<file path="config.mk">
export PLATFORM = ihp-sg13g2
export DESIGN_NAME = mul_accum_flat
export DESIGN_NICKNAME = d
export VERILOG_FILES = /design/src/rtl/mul_pkg.sv /design/src/rtl/mul_accum_if.sv /design/src/rtl/mul_accum.sv /design/src/flat_wrapper.sv
export SDC_FILE = /design/constraint.sdc
export NUM_CORES = 1
export LEC_CHECK = 0
export ABC_AREA = 1
export BUFFER_PORTS_ARGS = -buffer_cell sg13g2_buf_4
export CORE_MARGIN = 24
export CORE_UTILIZATION = 55
export CTS_CLUSTER_SIZE = 4
export DETAILED_ROUTE_END_ITERATION = 7
export PLACE_DENSITY = 0.79
export SYNTH_ARGS = -nofsm -noshare
export SYNTH_HDL_FRONTEND = slang
export SYNTH_SLANG_ARGS = --single-unit
</file>
<file path="constraint.sdc">
create_clock -name clk -period 2 [get_ports clk]
set_input_delay 0 -clock clk [delete_from_list [all_inputs] [get_ports clk]]
set_output_delay 0 -clock clk [all_outputs]
set_load 0.1 [all_outputs]
</file>
<file path="src/rtl/mul_pkg.sv">
// Shared types for the multiplier datapath: product width, product type and the
// accumulator FSM state encoding.
package mul_pkg;

  localparam int PROD_W = 16;

  typedef logic [PROD_W-1:0] prod_t;

  typedef enum logic {
    ACC  = 1'b0,
    DONE = 1'b1
  } acc_state_e;

endpackage : mul_pkg

</file>
<file path="src/rtl/mul_accum_if.sv">
// Product-in / frame-result-out handshake bundle for mul_accum.
// master drives products and consumes results; slave is the accumulator.
interface mul_accum_if
  import mul_pkg::*;
#(
  parameter int ACC_W = 24
);

  logic             in_valid;
  logic             in_ready;
  prod_t            in_prod;
  logic             in_last;

  logic             out_valid;
  logic             out_ready;
  logic [ACC_W-1:0] out_sum;
  logic [7:0]       out_count;
  logic             out_ovf;

  modport master (
    output in_valid, in_prod, in_last, out_ready,
    input  in_ready, out_valid, out_sum, out_count, out_ovf
  );

  modport slave (
    input  in_valid, in_prod, in_last, out_ready,
    output in_ready, out_valid, out_sum, out_count, out_ovf
  );

endinterface : mul_accum_if

</file>
<file path="src/rtl/mul_accum.sv">
// Frame accumulator behind the multiplier: sums unsigned products over up to
// FRAME_LEN beats (or until in_last) and hands the result out on valid/ready.
//
// state | meaning
// ACC   | accepting products, in_ready=1
// DONE  | result held on the output port, in_ready=0
module mul_accum
  import mul_pkg::*;
#(
  parameter int ACC_W     = 24,
  parameter int FRAME_LEN = 16
) (
  input  logic clk,
  input  logic rst,
  mul_accum_if.slave bus
);

  localparam logic [7:0] FRAME_CNT = 8'(FRAME_LEN);

  acc_state_e       state;
  logic [ACC_W-1:0] acc;
  logic [7:0]       cnt;
  logic             ovf;

  logic             accept;
  logic             close;
  logic [ACC_W:0]   sum_ext;
  logic [7:0]       cnt_nxt;
  logic             ovf_nxt;

  assign accept  = bus.in_valid && (state == ACC);
  // One extra bit on the adder exposes the carry out of the accumulator.
  assign sum_ext = {1'b0, acc} + {{(ACC_W + 1 - PROD_W){1'b0}}, bus.in_prod};
  assign cnt_nxt = cnt + 8'd1;
  assign ovf_nxt = ovf | sum_ext[ACC_W];
  assign close   = accept && ((cnt_nxt == FRAME_CNT) || bus.in_last);

  always_ff @(posedge clk) begin
    if (rst) begin
      state         <= ACC;
      acc           <= '0;
      cnt           <= '0;
      ovf           <= 1'b0;
      bus.in_ready  <= 1'b1;
      bus.out_valid <= 1'b0;
      bus.out_sum   <= '0;
      bus.out_count <= '0;
      bus.out_ovf   <= 1'b0;
    end else begin
      case (state)
        ACC: begin
          if (accept) begin
            acc <= sum_ext[ACC_W-1:0];
            cnt <= cnt_nxt;
            ovf <= ovf_nxt;
          end
          if (close) begin
            state         <= DONE;
            bus.in_ready  <= 1'b0;
            bus.out_valid <= 1'b1;
            bus.out_sum   <= sum_ext[ACC_W-1:0];
            bus.out_count <= cnt_nxt;
            bus.out_ovf   <= ovf_nxt;
          end
        end
        DONE: begin
          if (bus.out_ready) begin
            state         <= ACC;
            acc           <= '0;
            cnt           <= '0;
            ovf           <= 1'b0;
            bus.in_ready  <= 1'b1;
            bus.out_valid <= 1'b0;
          end
        end
        default: begin
          state         <= ACC;
          bus.in_ready  <= 1'b1;
          bus.out_valid <= 1'b0;
        end
      endcase
    end
  end

endmodule : mul_accum

</file>
<file path="src/flat_wrapper.sv">
// flat-port wrapper written by rule: the top's interface ports become plain ports
module mul_accum_flat import mul_pkg::*;
#(
  parameter int ACC_W     = 24,
  parameter int FRAME_LEN = 16
)
  (clk, rst, bus_in_valid, bus_in_prod, bus_in_last, bus_out_ready, bus_in_ready, bus_out_valid, bus_out_sum, bus_out_count, bus_out_ovf);
  mul_accum_if #(.ACC_W(ACC_W)) bus_i ();
  input  logic clk;
  input  logic rst;
  input wire logic [$bits(bus_i.in_valid)-1:0] bus_in_valid;
  input wire logic [$bits(bus_i.in_prod)-1:0] bus_in_prod;
  input wire logic [$bits(bus_i.in_last)-1:0] bus_in_last;
  input wire logic [$bits(bus_i.out_ready)-1:0] bus_out_ready;
  output wire logic [$bits(bus_i.in_ready)-1:0] bus_in_ready;
  output wire logic [$bits(bus_i.out_valid)-1:0] bus_out_valid;
  output wire logic [$bits(bus_i.out_sum)-1:0] bus_out_sum;
  output wire logic [$bits(bus_i.out_count)-1:0] bus_out_count;
  output wire logic [$bits(bus_i.out_ovf)-1:0] bus_out_ovf;
  assign bus_i.in_valid = bus_in_valid;
  assign bus_i.in_prod = bus_in_prod;
  assign bus_i.in_last = bus_in_last;
  assign bus_i.out_ready = bus_out_ready;
  assign bus_in_ready = bus_i.in_ready;
  assign bus_out_valid = bus_i.out_valid;
  assign bus_out_sum = bus_i.out_sum;
  assign bus_out_count = bus_i.out_count;
  assign bus_out_ovf = bus_i.out_ovf;
  mul_accum #(.ACC_W(ACC_W), .FRAME_LEN(FRAME_LEN)) u_core (.clk(clk), .rst(rst), .bus(bus_i));
endmodule
</file>
## Yosys cells after proc, flatten, opt, wreduce, memory -nomap -nowiden

Cells that the tools add are included.

| cells by class | value |
|---|---|
| add/sub/neg operators | 2 |
| equality and inequality tests | 4 |
| muxes and demuxes | 17 |
| bitwise operators | 2 |
| reductions and logical operators | 6 |

Operators with widths:

| kind | number |
|---|---|
| 24-bit two-way mux | 2 |
| 24-bit one-hot mux with 2 select lines | 1 |
| 24-bit by 16-bit adder with 25-bit output | 1 |
| 8-bit two-way mux | 2 |
| 8-bit one-hot mux with 2 select lines | 1 |
| 8-bit by 1-bit adder with 8-bit output, second input constant | 1 |
| 8-bit by 5-bit == test with 1-bit output, second input constant | 1 |
| 1-bit one-hot mux with 2 select lines | 4 |
| 1-bit two-way mux | 7 |
| 2-bit AND reduction | 3 |
| 2-bit by 1-bit inequality test with 1-bit output, second input constant | 2 |
| 1-bit logical AND | 2 |
| 2-bit inequality test, second input constant | 1 |
| 1-bit logical OR | 1 |
| 1-bit inverter | 1 |
| 1-bit OR | 1 |

| storage, ports and cells | value |
|---|---|
| bits in registers | 69 |
| input bits | 21 |
| output and inout port bits | 35 |
| logic and storage cells | 40 |

## Logic depth before layout (Yosys ltp)

Gate-level depths: netlist of run 1.

| logic depth | value |
|---|---|
| depth in word-level cells | 6 |
| gate-level depth with buffers | 20 |
| gate-level depth less buffers | 20 |

## Worst setup path before layout of run 1

No wires, ideal clock.

| timing path | value |
|---|---|
| path type | register -> register |
| start point | reg u_core.acc[0] |
| end point | reg u_core.acc[23] |
| library setup time | 0.126 ns |
| data arrival time | 1.501 ns |
| required time | 1.874 ns |
| setup slack | 0.373 ns |
| cell stages (with the launch flop) | 21 |
| path buffers | 0 |
| clock period less this slack | 1.627 ns |
| cell sequence | dfrbpq_1 > nand2_2 > o21ai_1 > nand2_1 > nand2_2 > nand2_2 > nand3_1 > nand3_1 > nand2_1 > nand3_1 > nand2_2 > nand2_2 > nand2_2 > nand2_2 > nand2_2 > nand3_1 > nand2_2 > nand3_1 > nand2_1 > nand3_1 > a21oi_1 |

| on the way | value |
|---|---|
| word-level cells in the longest chain between the ends | 3 |

RTL lines:

| element | line | RTL |
|---|---|---|
| start, declared | mul_accum.sv:21 | `logic [ACC_W-1:0] acc;` |
| start signal, assigned | mul_accum.sv:53 | `acc <= sum_ext[ACC_W-1:0];` |
| 24-bit by 16-bit adder with 25-bit output | mul_accum.sv:33 | `assign sum_ext = {1'b0, acc} + {{(ACC_W + 1 - PROD_W){1'b0}}, bus.in_prod};` |
| 24-bit two-way mux | mul_accum.sv:52 | `if (accept) begin` |
| 24-bit one-hot mux with 2 select lines | mul_accum.sv:50 | `case (state)` |

No other way between the ends. The select of a mux whose other input is x is not followed.
A chain may end at the register's enable or synchronous reset.

## Worst setup path in the final report of run 1

| timing path | value |
|---|---|
| start point | reg u_core.acc[0] |
| end point | reg u_core.acc[22] |

Same word-level chain as after synthesis.

==> results by stage, run 1 <==
Floorplan:
- In this run the core area contains 28 standard-cell rows.
- The number of tap cells inserted is 0.
- The floorplan step set the die width to 158.2 um.
- The area of the die is 25040 um^2.
- The floorplan step set the die height to 158.2 um.
- The I/O pin count is 56.
- The initial cell density of the core is 57.45%.
- The area of the core is 11630 um^2.

Hold path:
- Along the worst hold path, the cell count comes to 4.
- The worst hold path belongs to the class in -> reg.

Clocking:
- Counting the buffers created by CTS gives 17.
- The H-tree was split into 4 levels.
- The number of sinks on the clock net is 69.
- The clock reaches the later pin of the worst-skew pair after 340 ps.
- The clock-pin slew on the worst setup and hold paths is 30 ps.
- In this run the clock root is driven by a buf_4.
- In this run the deepest clock path goes through 2 buffers.
- TritonCTS built the clock tree.

Routing:
- The number of vias in the routed layout is 3441.
- In the routed design, unresolved DRC markers number 0.
- The detailed router finished its first iteration with 241 violations.
- The total iterations of the first detailed-routing run is 4.
- In this run the remaining antenna-violating nets after routing total 0.
- After detailed routing, the average wire length per cell comes to 19.83 um.
- Summed over all layers, the routed wires come to 12810 um.
- In the routed layout, each cell is associated on average with a via count of 5.327.

STA:
- The tightest hold margin is 18.95 ps.
- The post-route clock period utilization is 93.22%.
- Measured against its own limit, the worst slew margin works out to 86.85%.
- The final-report max-slew violation count is 0.
- Derived from the worst setup path, the maximum achievable clock frequency is 536.3 MHz.
- The minimum clock period after layout is 1864 ps.
- The sum of negative setup slack is 0 ps.
- The max-fanout violation count is 1.
- On the final layout, the worst clock skew is 4.963 ps.
- The setup slack of the critical path after layout is 135.5 ps.
- The transition at the pin with the smallest max-transition slack is 329.6 ps.
- The final-report setup violation count is 0.
- The final hold violation count is 0.

Final layout:
- The antenna diode count is 0.
- For this run, the number of standard cells in the final layout without fillers is 646.
- Registers take 3384 um^2.
- After filler insertion, the fill cell instance count of the layout stands at 559.
- The post-route netlist has 13.31% of its cells at a drive strength greater than 1.
- Summing all multi-input logic gate instances after layout gives 2885 um^2.
- The final net count is 658.
- At the end of the flow the core is filled with cells to 74.63%.
- The growth of design area from synthesis to finish is 29.89%.

Place:
- Detailed placement ended at an HPWL of 9991 um.
- Before CTS, the worst setup slack after placement is 88.68 ps.
- Input and output buffers added on the ports amount to 55.
- Routability-driven placement finished with a final weighted congestion of 0.4775.
- The number of placed instances, taps included, is 601.

Logic synthesis:
- The sequential element share of the synthesized area is 50.57%.
- The cell with the most instances after synthesis is nand2_1.
- The average cell area after synthesis is 14.34 um^2.
- Of all cell types, the one taking the most synthesized area is dfrbpq_1.
- The primary flip-flop cell chosen by synthesis mapping is dfrbpq_1.
- After synthesis the cells add up to 6684 um^2.
- The post-synthesis sequential element count is 69.
- The Yosys warning count is 1.
- The netlist uses 21 different library cells.
- In the synthesized netlist, the number of instances is 466.
- The top cell type's share of synthesized area is 50.57%.
- In the post-synthesis netlist, the biggest area contributors are dfrbpq_1 51%, nand2_1 11%, a21oi_1 9.5%.
- In the synthesized netlist, the cells that appear most often are 99 x nand2_1, 70 x a21oi_1, 69 x dfrbpq_1.

Run status:
- The checks that failed: max-fanout violations.
- The run finished, with violations left.

Worst setup path:
- The type of origin of the critical path is a flip-flop.
- In this run the worst path has a maximum fanout of 8.
- The length in cells of the worst reg-to-reg path is 20.
- The critical path in this run is classified as reg -> reg.
- The worst setup path is captured at a flip-flop.
- STA puts the critical path data arrival time at 2070 ps.
- Data on the critical path is required at its endpoint by 2210 ps.

Global routing:
- Across every metal layer, demand over resource in global routing totals 7.356%.
- The wire length of the first global-routing pass is 20390 um.
- The via count of the first global-routing pass came to 3300.
- The initial antenna violation count is 0.
- The maximum number of pins on one net before global-route repair is 17.
- The global route total overflow is 0.

Pwr:
- Summed over all cells, the static leakage comes to 0.2326 uW.
- The cell area power density is 413.3 nW/um^2.
- IR analysis of the VDD net gives a maximum drop of 4.897 mV.

Run:
- Across the run, the number of max-cap violations was 0.
==> critical path, stage by stage, from the launching register on <==
cell	delay, ps
dfrbpq_2	190
nand2_2	60
o21ai_1	150
nand2_1	90
nand2_2	50
nand2_2	50
nand3_1	60
nand3_1	110
nand2_2	60
nand3_1	90
nand2_2	60
nand2_2	50
nand2_2	40
nand2_2	40
nand2_2	40
nand3_1	100
nand2_2	100
nand3_1	140
nand2_1	100
nand3_1	80
a21oi_1	70
==> layer usage <==
metal / global-route usage (%) / wire, um / vias to the layer above
Metal1: - / - / 1826
Metal2: 20.08 / 7050 / 1506
Metal3: 10.47 / 5247 / 105
Metal4: 0 / 503 / 4
Metal5: 0 / 9 / -
==> state kept, by name, summed over array words and instances, names as in the netlist <==
register / count
u_core.bus.out_valid: 1
u_core.cnt: 8
u_core.bus.in_ready: 1
u_core.state: 1
u_core.bus.out_count: 8
u_core.bus.out_sum: 24
u_core.acc: 24
u_core.ovf: 1
u_core.bus.out_ovf: 1
==> kinds of logic (layout without fill, tap and decap cells) <==
| kind of cell | Yosys count | after routing | synth area share (%) |
|---|---|---|---|
| buffers and inverters | 69 | 181 | 6.298 |
| xor gates and xnor gates | 24 | 24 | 5.212 |
| other | 1 | 69 | 0.1086 |
| and+or+nand+nor | 194 | 194 | 22.83 |
| DFF | 69 | 69 | 50.57 |
| AOI/OAI and AO/OA | 109 | 109 | 14.98 |
==> stage by stage <==
stage,power (uW),cell area (um^2)
2_1_floorplan,2414,7178
3_3_place_gp,2557,8056
3_5_place_dp,2570,8056
4_1_cts,3597,8573
5_1_grt,3736,8682
6_report,3588,8682
==> timing repair <==
action / CTS / global route
resized for setup: 0 / 5
setup endpoints to repair: 0 / 21
endpoints found under the hold margin: 13 / 0
hold buffers: 4 / 0
setup buffers: 0 / 13
==> final timing paths <==
path / start / end / slack, ps
max reg2reg: u_core.acc[0] / u_core.acc[22] / 140
min: bus_in_valid / u_core.acc[7] / 20
min reg2reg: u_core.bus.out_count[3] / u_core.bus.out_count[3] / 290
max: u_core.acc[0] / u_core.acc[22] / 140
==> where the power goes <==
| group | switching, uW | total [uW] | internal (uW) |
|---|---|---|---|
| registers | 36.3 | 2010 | 1970 |
| clock network | 401 | 1020 | 619 |
| logic | 375 | 558 | 183 |
| total | 812 | 3590 | 2780 |
==> layout by cell type, fill, tap and decap left out, drive strengths merged <==
cell,netlist,layout
buf,21,118
nand2,108,108
a21oi,70,70
tiehi,1,69
dfrbpq,69,69
inv,48,59
nor2,40,40
o21ai,35,35
nand3,21,21
xor2,15,15
nand2b,13,13
xnor2,9,9
nor3,4,4
dlygate4sd3,0,4
nor2b,3,3
a21o,3,3
or2,2,2
and2,2,2
nor4,1,1
a22oi,1,1
==> final cells by class <==
cell class                 instances  share of cell area [%]
clock buffer                      17                   4.514
clock inverter                    11                  0.6897
inverter                          48                   3.009
multi-input combinational        327                   33.23
sequential                        69                   38.98
tie                               69                   5.768
timing repair buffer             105                   13.81
Note: power is estimated with default switching activity, not from simulation.
==> run 2: changes to the inputs <==
CTS_BUF_LIST = sg13g2_buf_8   (was not set)
TNS_END_PERCENT = 30   (was not set)
==> results by stage, run 2 (synthesis gave the netlist of run 1 again) <==
Place:
- The HPWL reported at the end of detailed placement was 9991 um (unchanged).
- The number of instances in the placed design was 601 (unchanged).
- The port buffer count was 55 (unchanged).
- The final weighted congestion of routability-driven global placement came to 0.4775 (unchanged).
- The placement-stage worst setup slack was 88.68 ps (unchanged).

Clocking:
- The CTS buffer count is 17 (unchanged).
- The clock root buffer is buf_8.
- The worst-skew pair later-pin latency came to 230 ps (-110 ps).
- The worst-case clock buffer depth is 2 (unchanged).
- The clock-pin slew on the worst setup and hold paths is 30 ps (about the same).
- The number of sinks on the clock net came to 69 (unchanged).
- The TritonCTS clock tree is built.
- The number of H-tree branching levels is 4 (unchanged).

Floorplan:
- The area of the die was 25040 um^2 (unchanged).
- The I/O pin count is 56 (unchanged).
- The area of the core came to 11630 um^2 (unchanged).
- The number of tap cells inserted is 0 (unchanged).
- The floorplan row count is 28 (unchanged).
- The initial cell density of the core is 57.45% (unchanged).
- The die outline height was 158.2 um (unchanged).
- The floorplan die width was 158.2 um (unchanged).

Routing:
- The total iterations of the first detailed-routing run is 4 (unchanged).
- The number of vias per cell is 5.287 (-0.74%).
- The sum of Metal3 wire segment lengths after detailed routing is 5298 um (+0.97%).
- The number of remaining DRC errors is 0 (unchanged).
- The sum of routed wire segments on Metal2 is 7219 um (+2.4%).
- The post-route antenna net violation count is 0 (unchanged).
- The total length of routed wires was 12770 um (-0.33%).
- The post-detailed-route wirelength per cell is 19.83 um (about the same).
- The Metal4 routed wirelength is 249 um (-50%).
- The number of vias in the routed layout was 3405 (-1.0%).
- The initial DRC count is 204 (-15%).

Pwr:
- The sequential share of power was 55.9% (about the same).
- The net switching fraction of the power came to 22.53% (-0.11 points).
- The fraction of power consumed by the clock network is 28.7% (+0.3 points).
- The maximum VDD drop is 4.880 mV (-0.34%).
- The share of power burned in combinational logic was 15.4% (-0.2 points).
- The cell area power density is 416.0 nW/um^2 (+0.65%).
- The cell leakage power came to 0.2337 uW (+0.49%).
- The switching power is 811.4 uW (-0.10%).
- The internal power is 2790 uW (+0.51%).

Worst setup path:
- The top fanout value on the critical path is 8 (unchanged).
- The critical path endpoint category is a flip-flop.
- The slowest stage of the critical path belongs to the cell dfrbpq_2.
- Traced cell by cell, the critical path runs through nand2_2 -> o21ai_1 -> nand2_1 -> nand2_2 -> nand2_2 -> nand3_1 -> nand3_1 -> nand2_2 -> nand3_1 -> nand2_2 -> nand2_2 -> nand2_2 -> nand2_2 -> nand2_2 -> nand3_1 -> nand2_2 -> nand3_1 -> nand2_1 -> nand2_1 -> a21oi_1.
- The arrival time of data at the critical path endpoint is 1960 ps (-110 ps).
- The required time at the endpoint of the critical path is 2100 ps (-110 ps).
- The maximum single-stage delay on the critical path is 190 ps (about the same).
- The critical path is of the reg -> reg type.
- The type of origin of the critical path is a flip-flop.
- The reg-to-reg setup timing slack was 130 ps (about the same).
- The most frequent cell on the critical path is nand2_2.

STA:
- The worst max-slew margin expressed relative to the limit came to 86.77% (about the same).
- The setup slack of the critical path after layout is 132.5 ps (-3.065 ps).
- The minimum clock period after layout was 1868 ps (+3.065 ps).
- The fmax was 535.5 MHz (-0.16%).
- The transition at the pin with the smallest max-transition slack is 331.7 ps (+2.067 ps).
- The post-route clock period utilization is 93.38% (+0.15 points).
- The max-fanout violation count is 1 (unchanged).
- The final-report max-slew violation count is 0 (unchanged).
- The final-report setup violation count came to 0 (unchanged).
- The worst setup skew after layout came to 4.899 ps (-0.06392 ps).
- The final hold violation count came to 0 (unchanged).

Run status:
- The checks that failed: max-fanout violations.
- The flow ran to the end, but the final reports show violations.

Final layout:
- The antenna diode count is 0 (unchanged).
- The number of standard cells in the final layout excluding fillers came to 644 (-0.31%).
- The final net count is 656 (-0.30%).
- The share of final-layout standard cells stronger than drive strength 1 is 13.35% (+0.041 points).
- The growth of design area from synthesis to finish is 29.53%.
- The number of fill cells is 559 (unchanged).
- In the layout the commonest cells are 98 x nand2_1, 69 x a21oi_1, 69 x tiehi, 67 x dfrbpq_1, 59 x inv_1.
- The most frequent standard cell in the layout excluding fill and tap cells is nand2_1.
- The largest registers in the layout are u_core.acc (24), u_core.bus.out_sum (24).

Run:
- The max-cap violation count was 0 (unchanged).

Global routing:
- The initial antenna violation count is 0 (unchanged).
- The via count of the first global-routing pass came to 3288 (-0.36%).
- The global-route usage over all layers is 7.287% (-0.069 points).
- The maximum number of pins on one net before global-route repair is 17 (unchanged).
- The global route total overflow is 0 (unchanged).
- The wire length of the first global-routing pass is 20190 um (-0.99%).

Hold path:
- The tightest min-delay check is of the in -> reg type.
[run 2: cell count changes in the layout (fill, tap and decap cells not counted), sizes merged]
| cell | delta |
|---|---|
| dlygate4sd3 | -2 |
[run 2: per-stage QoR]
step / TNS, ps / util [%] / cell area (um^2) / hold slack [ps] / power [uW]
floorplan: 0 / - / 7178 / 133.3 / 2414
finish: 0 / 74.42 / 8658 / 34.20 / 3602
global route: -66.26 / 74.42 / 8658 / 17.77 / 3745
global placement: 0 / 69.25 / 8056 / 155.7 / 2557
detailed placement: 0 / 69.25 / 8056 / 150.8 / 2570
CTS: 0 / 73.35 / 8533 / 0.01180 / 3609
[run 2: power groups by stage]
stage          Sequential [uW]  Clock, uW  Combinational [uW]
2_1_floorplan             2180          0                 237
3_3_place_gp              2020          0                 533
3_5_place_dp              2030          0                 542
4_1_cts                   2010       1050                 547
5_1_grt                   2020       1120                 607
6_report                  2010       1030                 556
[run 2: final timing paths]
check,from,to,depth (start not counted)
worst max-delay path,u_core.acc[0],u_core.bus.out_sum[22],20
worst min-delay path,bus_in_prod[0],u_core.acc[0],4
worst max register to register,u_core.acc[0],u_core.bus.out_sum[22],20
worst min register to register,u_core.bus.out_count[3],u_core.bus.out_count[3],2
[run 2: layout make-up]
cell class	count	area, um^2	share of cell area [%]
Clock buffer	17	401.0	4.631
Multi-Input combinational cell	327	2885	33.32
Tie cell	69	500.8	5.784
Sequential cell	69	3384	39.08
Inverter	48	261.3	3.018
Timing Repair Buffer	103	1167	13.47
Clock inverter	11	59.88	0.6915
[run 2: worst max-delay path, delay by kind of cell, from the launching register on]
kind,cells,cell delay [ps]
AOI/OAI and AO/OA,2,240
DFF,1,190
and+or+nand+nor,18,1310
[run 2: what timing repair did]
action	CTS	global route
setup endpoints to repair	0	21
setup buffers	0	13
gates resized for setup	0	5
endpoints found under the hold margin	2	1
hold buffers	1	1
[run 2: layer usage]
layer / up-vias / GRT usage (%) / part of all wire (%)
Metal1: 1824 / - / -
Metal2: 1514 / 19.69 / 57
Metal3: 67 / 10.53 / 41
Metal4: 0 / 0 / 2.0
Metal5: - / 0 / 0
==> run 3: changes to the inputs <==
ABC_AREA = not set   (was 1)
PLACE_DENSITY = 0.77   (was 0.79)
==> results by stage, run 3 <==
Final layout:
- The number of fill cells is 721 (+29%).
- The number of standard cells in the final layout excluding fillers is 732 (+14%).
- The area occupied by multi-input gates is 4311 um^2 (+49%).
- The share of final-layout standard cells stronger than drive strength 1 was 10.66% (-2.7 points).
- The antenna diode count was 0 (unchanged).
- The register cell area after layout is 3380 um^2 (-0.11%).
- Leaving out fill and tap cells, the most frequent cells in the layout are 70 x nor2_1, 69 x dfrbpq_1, 69 x tiehi, 67 x nand2_1, 55 x buf_4.
- The largest registers in the layout are u_core.acc (24), u_core.bus.out_sum (24).
- The most frequent standard cell in the layout excluding fill and tap cells is nor2_1.
- The final net count is 744 (+13%).
- The finished layout cell area is 9934 um^2 (+15%).
- The growth of design area from synthesis to finish is 20.20%.

Global routing:
- The maximum number of pins on one net before global-route repair was 17 (unchanged).
- The global-route usage over all layers is 7.645% (+0.36 points).
- The via count of the first global-routing pass came to 4355 (+32%).
- The wire length of the first global-routing pass is 26040 um (+29%).
- The global route total overflow is 0 (unchanged).
- The initial antenna violation count came to 0 (unchanged).

STA:
- Setup repair after global routing could not meet its margin everywhere.
- The final-report max-slew violation count is 0 (unchanged).
- The post-route clock period utilization was 91.54% (-1.8 points).
- The minimum clock period after layout is 1831 ps (-36.72 ps).
- The tightest hold margin came to 49.43 ps (+15.23 ps).
- The transition at the pin with the smallest max-transition slack came to 352.6 ps (+20.97 ps).
- The fmax is 546.2 MHz (+2.0%).
- The worst max-slew margin expressed relative to the limit is 85.94% (-0.84 points).
- The max-fanout violation count is 1 (unchanged).
- The sum of negative setup slack is 0 ps (unchanged).
- The worst setup skew after layout is 3.523 ps (-1.377 ps).
- The final-report setup violation count came to 0 (unchanged).
- The final hold violation count came to 0 (unchanged).

Floorplan:
- The number of tap cells inserted is 0 (unchanged).
- The die outline height is 170.6 um (+7.8%).
- The initial cell density of the core is 57.62% (+0.17 points).
- The floorplan die width is 170.6 um (+7.8%).
- The area of the core is 14340 um^2 (+23%).
- The area of the die came to 29100 um^2 (+16%).
- The floorplan row count is 31 (+11%).
- The I/O pin count is 56 (unchanged).

Place:
- The number of instances in the placed design came to 701 (+17%).
- The HPWL reported at the end of detailed placement was 12330 um (+23%).
- The final weighted congestion of routability-driven global placement is 0.5205 (+9.0%).
- The port buffer count came to 55 (unchanged).
- The placed instance area is 9442 um^2 (+17%).

Logic synthesis:
- The top cell type's share of synthesized area is 40.90% (-9.7 points).
- By area the synthesized netlist is led by dfrbpq_1 41%, nor2_1 6.1%, nand2_1 5.9%.
- The area share of xor/xnor cells in the synthesized design is 6.323% (+1.1 points).
- The number of different library cells in the post-synthesis netlist came to 35 (+67%).
- The multiplexer share of the synthesized area is 1.778% (+1.8 points).
- Among all flip-flop cells after synthesis, the most frequent one is dfrbpq_1.
- The average cell area after synthesis was 14.20 um^2 (-1.0%).
- The Yosys warning count came to 1 (unchanged).
- The combinational family with the most area after synthesis is simple AND/OR/NAND/NOR gates.
- The fraction of the mapped netlist area in simple logic gates is 28.32% (+5.5 points).
- Ranked by instance count, the synthesized netlist is headed by 70 x nor2_1, 69 x dfrbpq_1, 67 x nand2_1.
- The most common cell in the synthesized netlist is nor2_1.
- The sequential element share of the synthesized area is 40.90% (-9.7 points).
- The synthesized netlist cell count is 582 (+25%).
- The largest total area in the synthesized netlist belongs to dfrbpq_1.
- The post-synthesis sequential element count came to 69 (unchanged).
- The post-synthesis cell area was 8265 um^2 (+24%).
- The compound-cell area share of the yosys netlist is 15.73% (+0.75 points).

Pwr:
- The cell area power density is 362.5 nW/um^2 (-13%).
- The net switching fraction of the power is 22.74% (+0.21 points).
- The internal power is 2782 uW (-0.29%).
- The fraction of power consumed by the clock network is 28.7% (about the same).
- The switching power is 819.0 uW (+0.94%).
- The sequential share of power is 55.5% (-0.4 points).
- The share of power burned in combinational logic is 15.8% (+0.4 points).
- The cell leakage power is 0.3267 uW (+40%).
- The post-route total power is 3601 uW (about the same).
- The maximum VDD drop came to 9.008 mV (+85%).

Run:
- The max-cap violation count is 0 (unchanged).

Routing:
- The total length of routed wires is 15630 um (+22%).
- The number of vias in the routed layout is 4306 (+26%).
- The number of vias per cell is 5.883 (+11%).
- The initial DRC count is 334 (+64%).
- The post-route antenna net violation count is 0 (unchanged).
- The number of remaining DRC errors is 0 (unchanged).
- The post-detailed-route wirelength per cell is 21.35 um (+7.7%).
- The total iterations of the first detailed-routing run was 4 (unchanged).

Worst setup path:
- STA classifies the critical path startpoint as a flip-flop.
- The critical path endpoint category is a flip-flop.
- The critical path is of the reg -> reg type.
- The required time at the endpoint of the critical path was 2090 ps (about the same).
- The arrival time of data at the critical path endpoint is 1920 ps (-40 ps).
- The top fanout value on the critical path is 6 (-2).

Clocking:
- The CTS buffer count was 17 (unchanged).
- Clock tree synthesis selected as its root buffer the cell buf_8.
- The worst-case clock buffer depth came to 2 (unchanged).
- The number of sinks on the clock net is 69 (unchanged).
- The number of H-tree branching levels is 4 (unchanged).
- The TritonCTS clock tree is built.
- The count of cells resized by post-cts repair came to 0 (unchanged).
- The worst-skew pair later-pin latency is 220 ps (about the same).
- The clock-pin slew on the worst setup and hold paths came to 30 ps (about the same).

Run status:
- The final reports fail on max-fanout violations.
- The flow ran to the end, but the final reports show violations.

Hold path:
- The type of the tightest min-delay check is in -> reg.
==> run 3: cell types whose count changed in the layout (fill, tap and decap cells not counted), sizes merged, moves of 8 or more <==
| cell | change |
|---|---|
| mux2 | +8 |
| a221oi | +12 |
| and2 | +13 |
| xnor2 | +16 |
| a21oi | -29 |
| nand2 | -40 |
| nor2 | +31 |
| nand4 | +8 |
| a21o | +11 |
| nand3 | +9 |
| a22oi | +16 |
| nor3 | +20 |
| inv | -29 |
==> run 3: final timing paths <==
path	startpoint	to	slack (ps)	cells after the start
worst max-delay path	u_core.acc[3]	u_core.acc[10]	170	10
worst min-delay path	rst	u_core.bus.out_sum[15]	50	4
worst max register to register	u_core.acc[3]	u_core.acc[10]	170	10
worst min register to register	u_core.bus.out_sum[12]	u_core.bus.out_sum[12]	290	2
==> run 3: area by class of cell <==
class | count | share of cell area (%)
Clock buffer | 17 | 4.037
Sequential cell | 69 | 34.03
Inverter | 19 | 1.041
Clock inverter | 11 | 0.6027
Multi-Input combinational cell | 441 | 43.40
Timing Repair Buffer | 106 | 11.85
Tie cell | 69 | 5.041
==> run 3: power by group through the flow <==
stage	sequential (uW)	clock, uW	combinational, uW
after global placement	2010	0	552
final	2000	1030	568
after floorplan	2120	0	317
after CTS	2000	1060	565
after detailed placement	2020	0	561
after global routing	2000	1110	623
==> run 3: through the flow <==
stage,setup slack (ps),utilization (%)
floorplan,448.3,-
global placement,265.5,65.83
detailed placement,193.1,65.83
CTS,186.6,69.16
global route,-12.00,69.26
finish,169.2,69.26
==> run 3: logic make-up after synthesis <==
kind of cell,after synthesis
buffers and inverters,71
AND/OR/NAND/NOR,271
XOR/XNOR,36
flip-flops,69
AO/OA/AOI/OAI,126
multiplexers,8
other,1
==> run 3: worst max-delay path, stage by stage, from the launching register on <==
cell and delay (ps):
dfrbpq_1 250, a22oi_1 100, o21ai_1 150, a22oi_1 160
buf_1 160, o21ai_1 230, nand4_1 160, nand3_1 110
xnor2_1 110, mux2_1 190, a21oi_1 70
==> run 3: per-layer routing <==
metal | wire length, um | part of all wire [%] | GRT usage, % | up-vias
Metal5 | 1 | 0.0064 | 0 | -
Metal4 | 594 | 3.8 | 0.1088 | 2
Metal3 | 6982 | 45 | 12.39 | 108
Metal2 | 8049 | 52 | 18.74 | 1924
Metal1 | - | - | - | 2272
==> run 3: what timing repair did <==
| action | in CTS | in global routing |
|---|---|---|
| endpoints found under the hold margin | 1 | 0 |
| setup endpoints to repair | 0 | 10 |
| hold buffers | 1 | 0 |
| setup buffers | 0 | 2 |
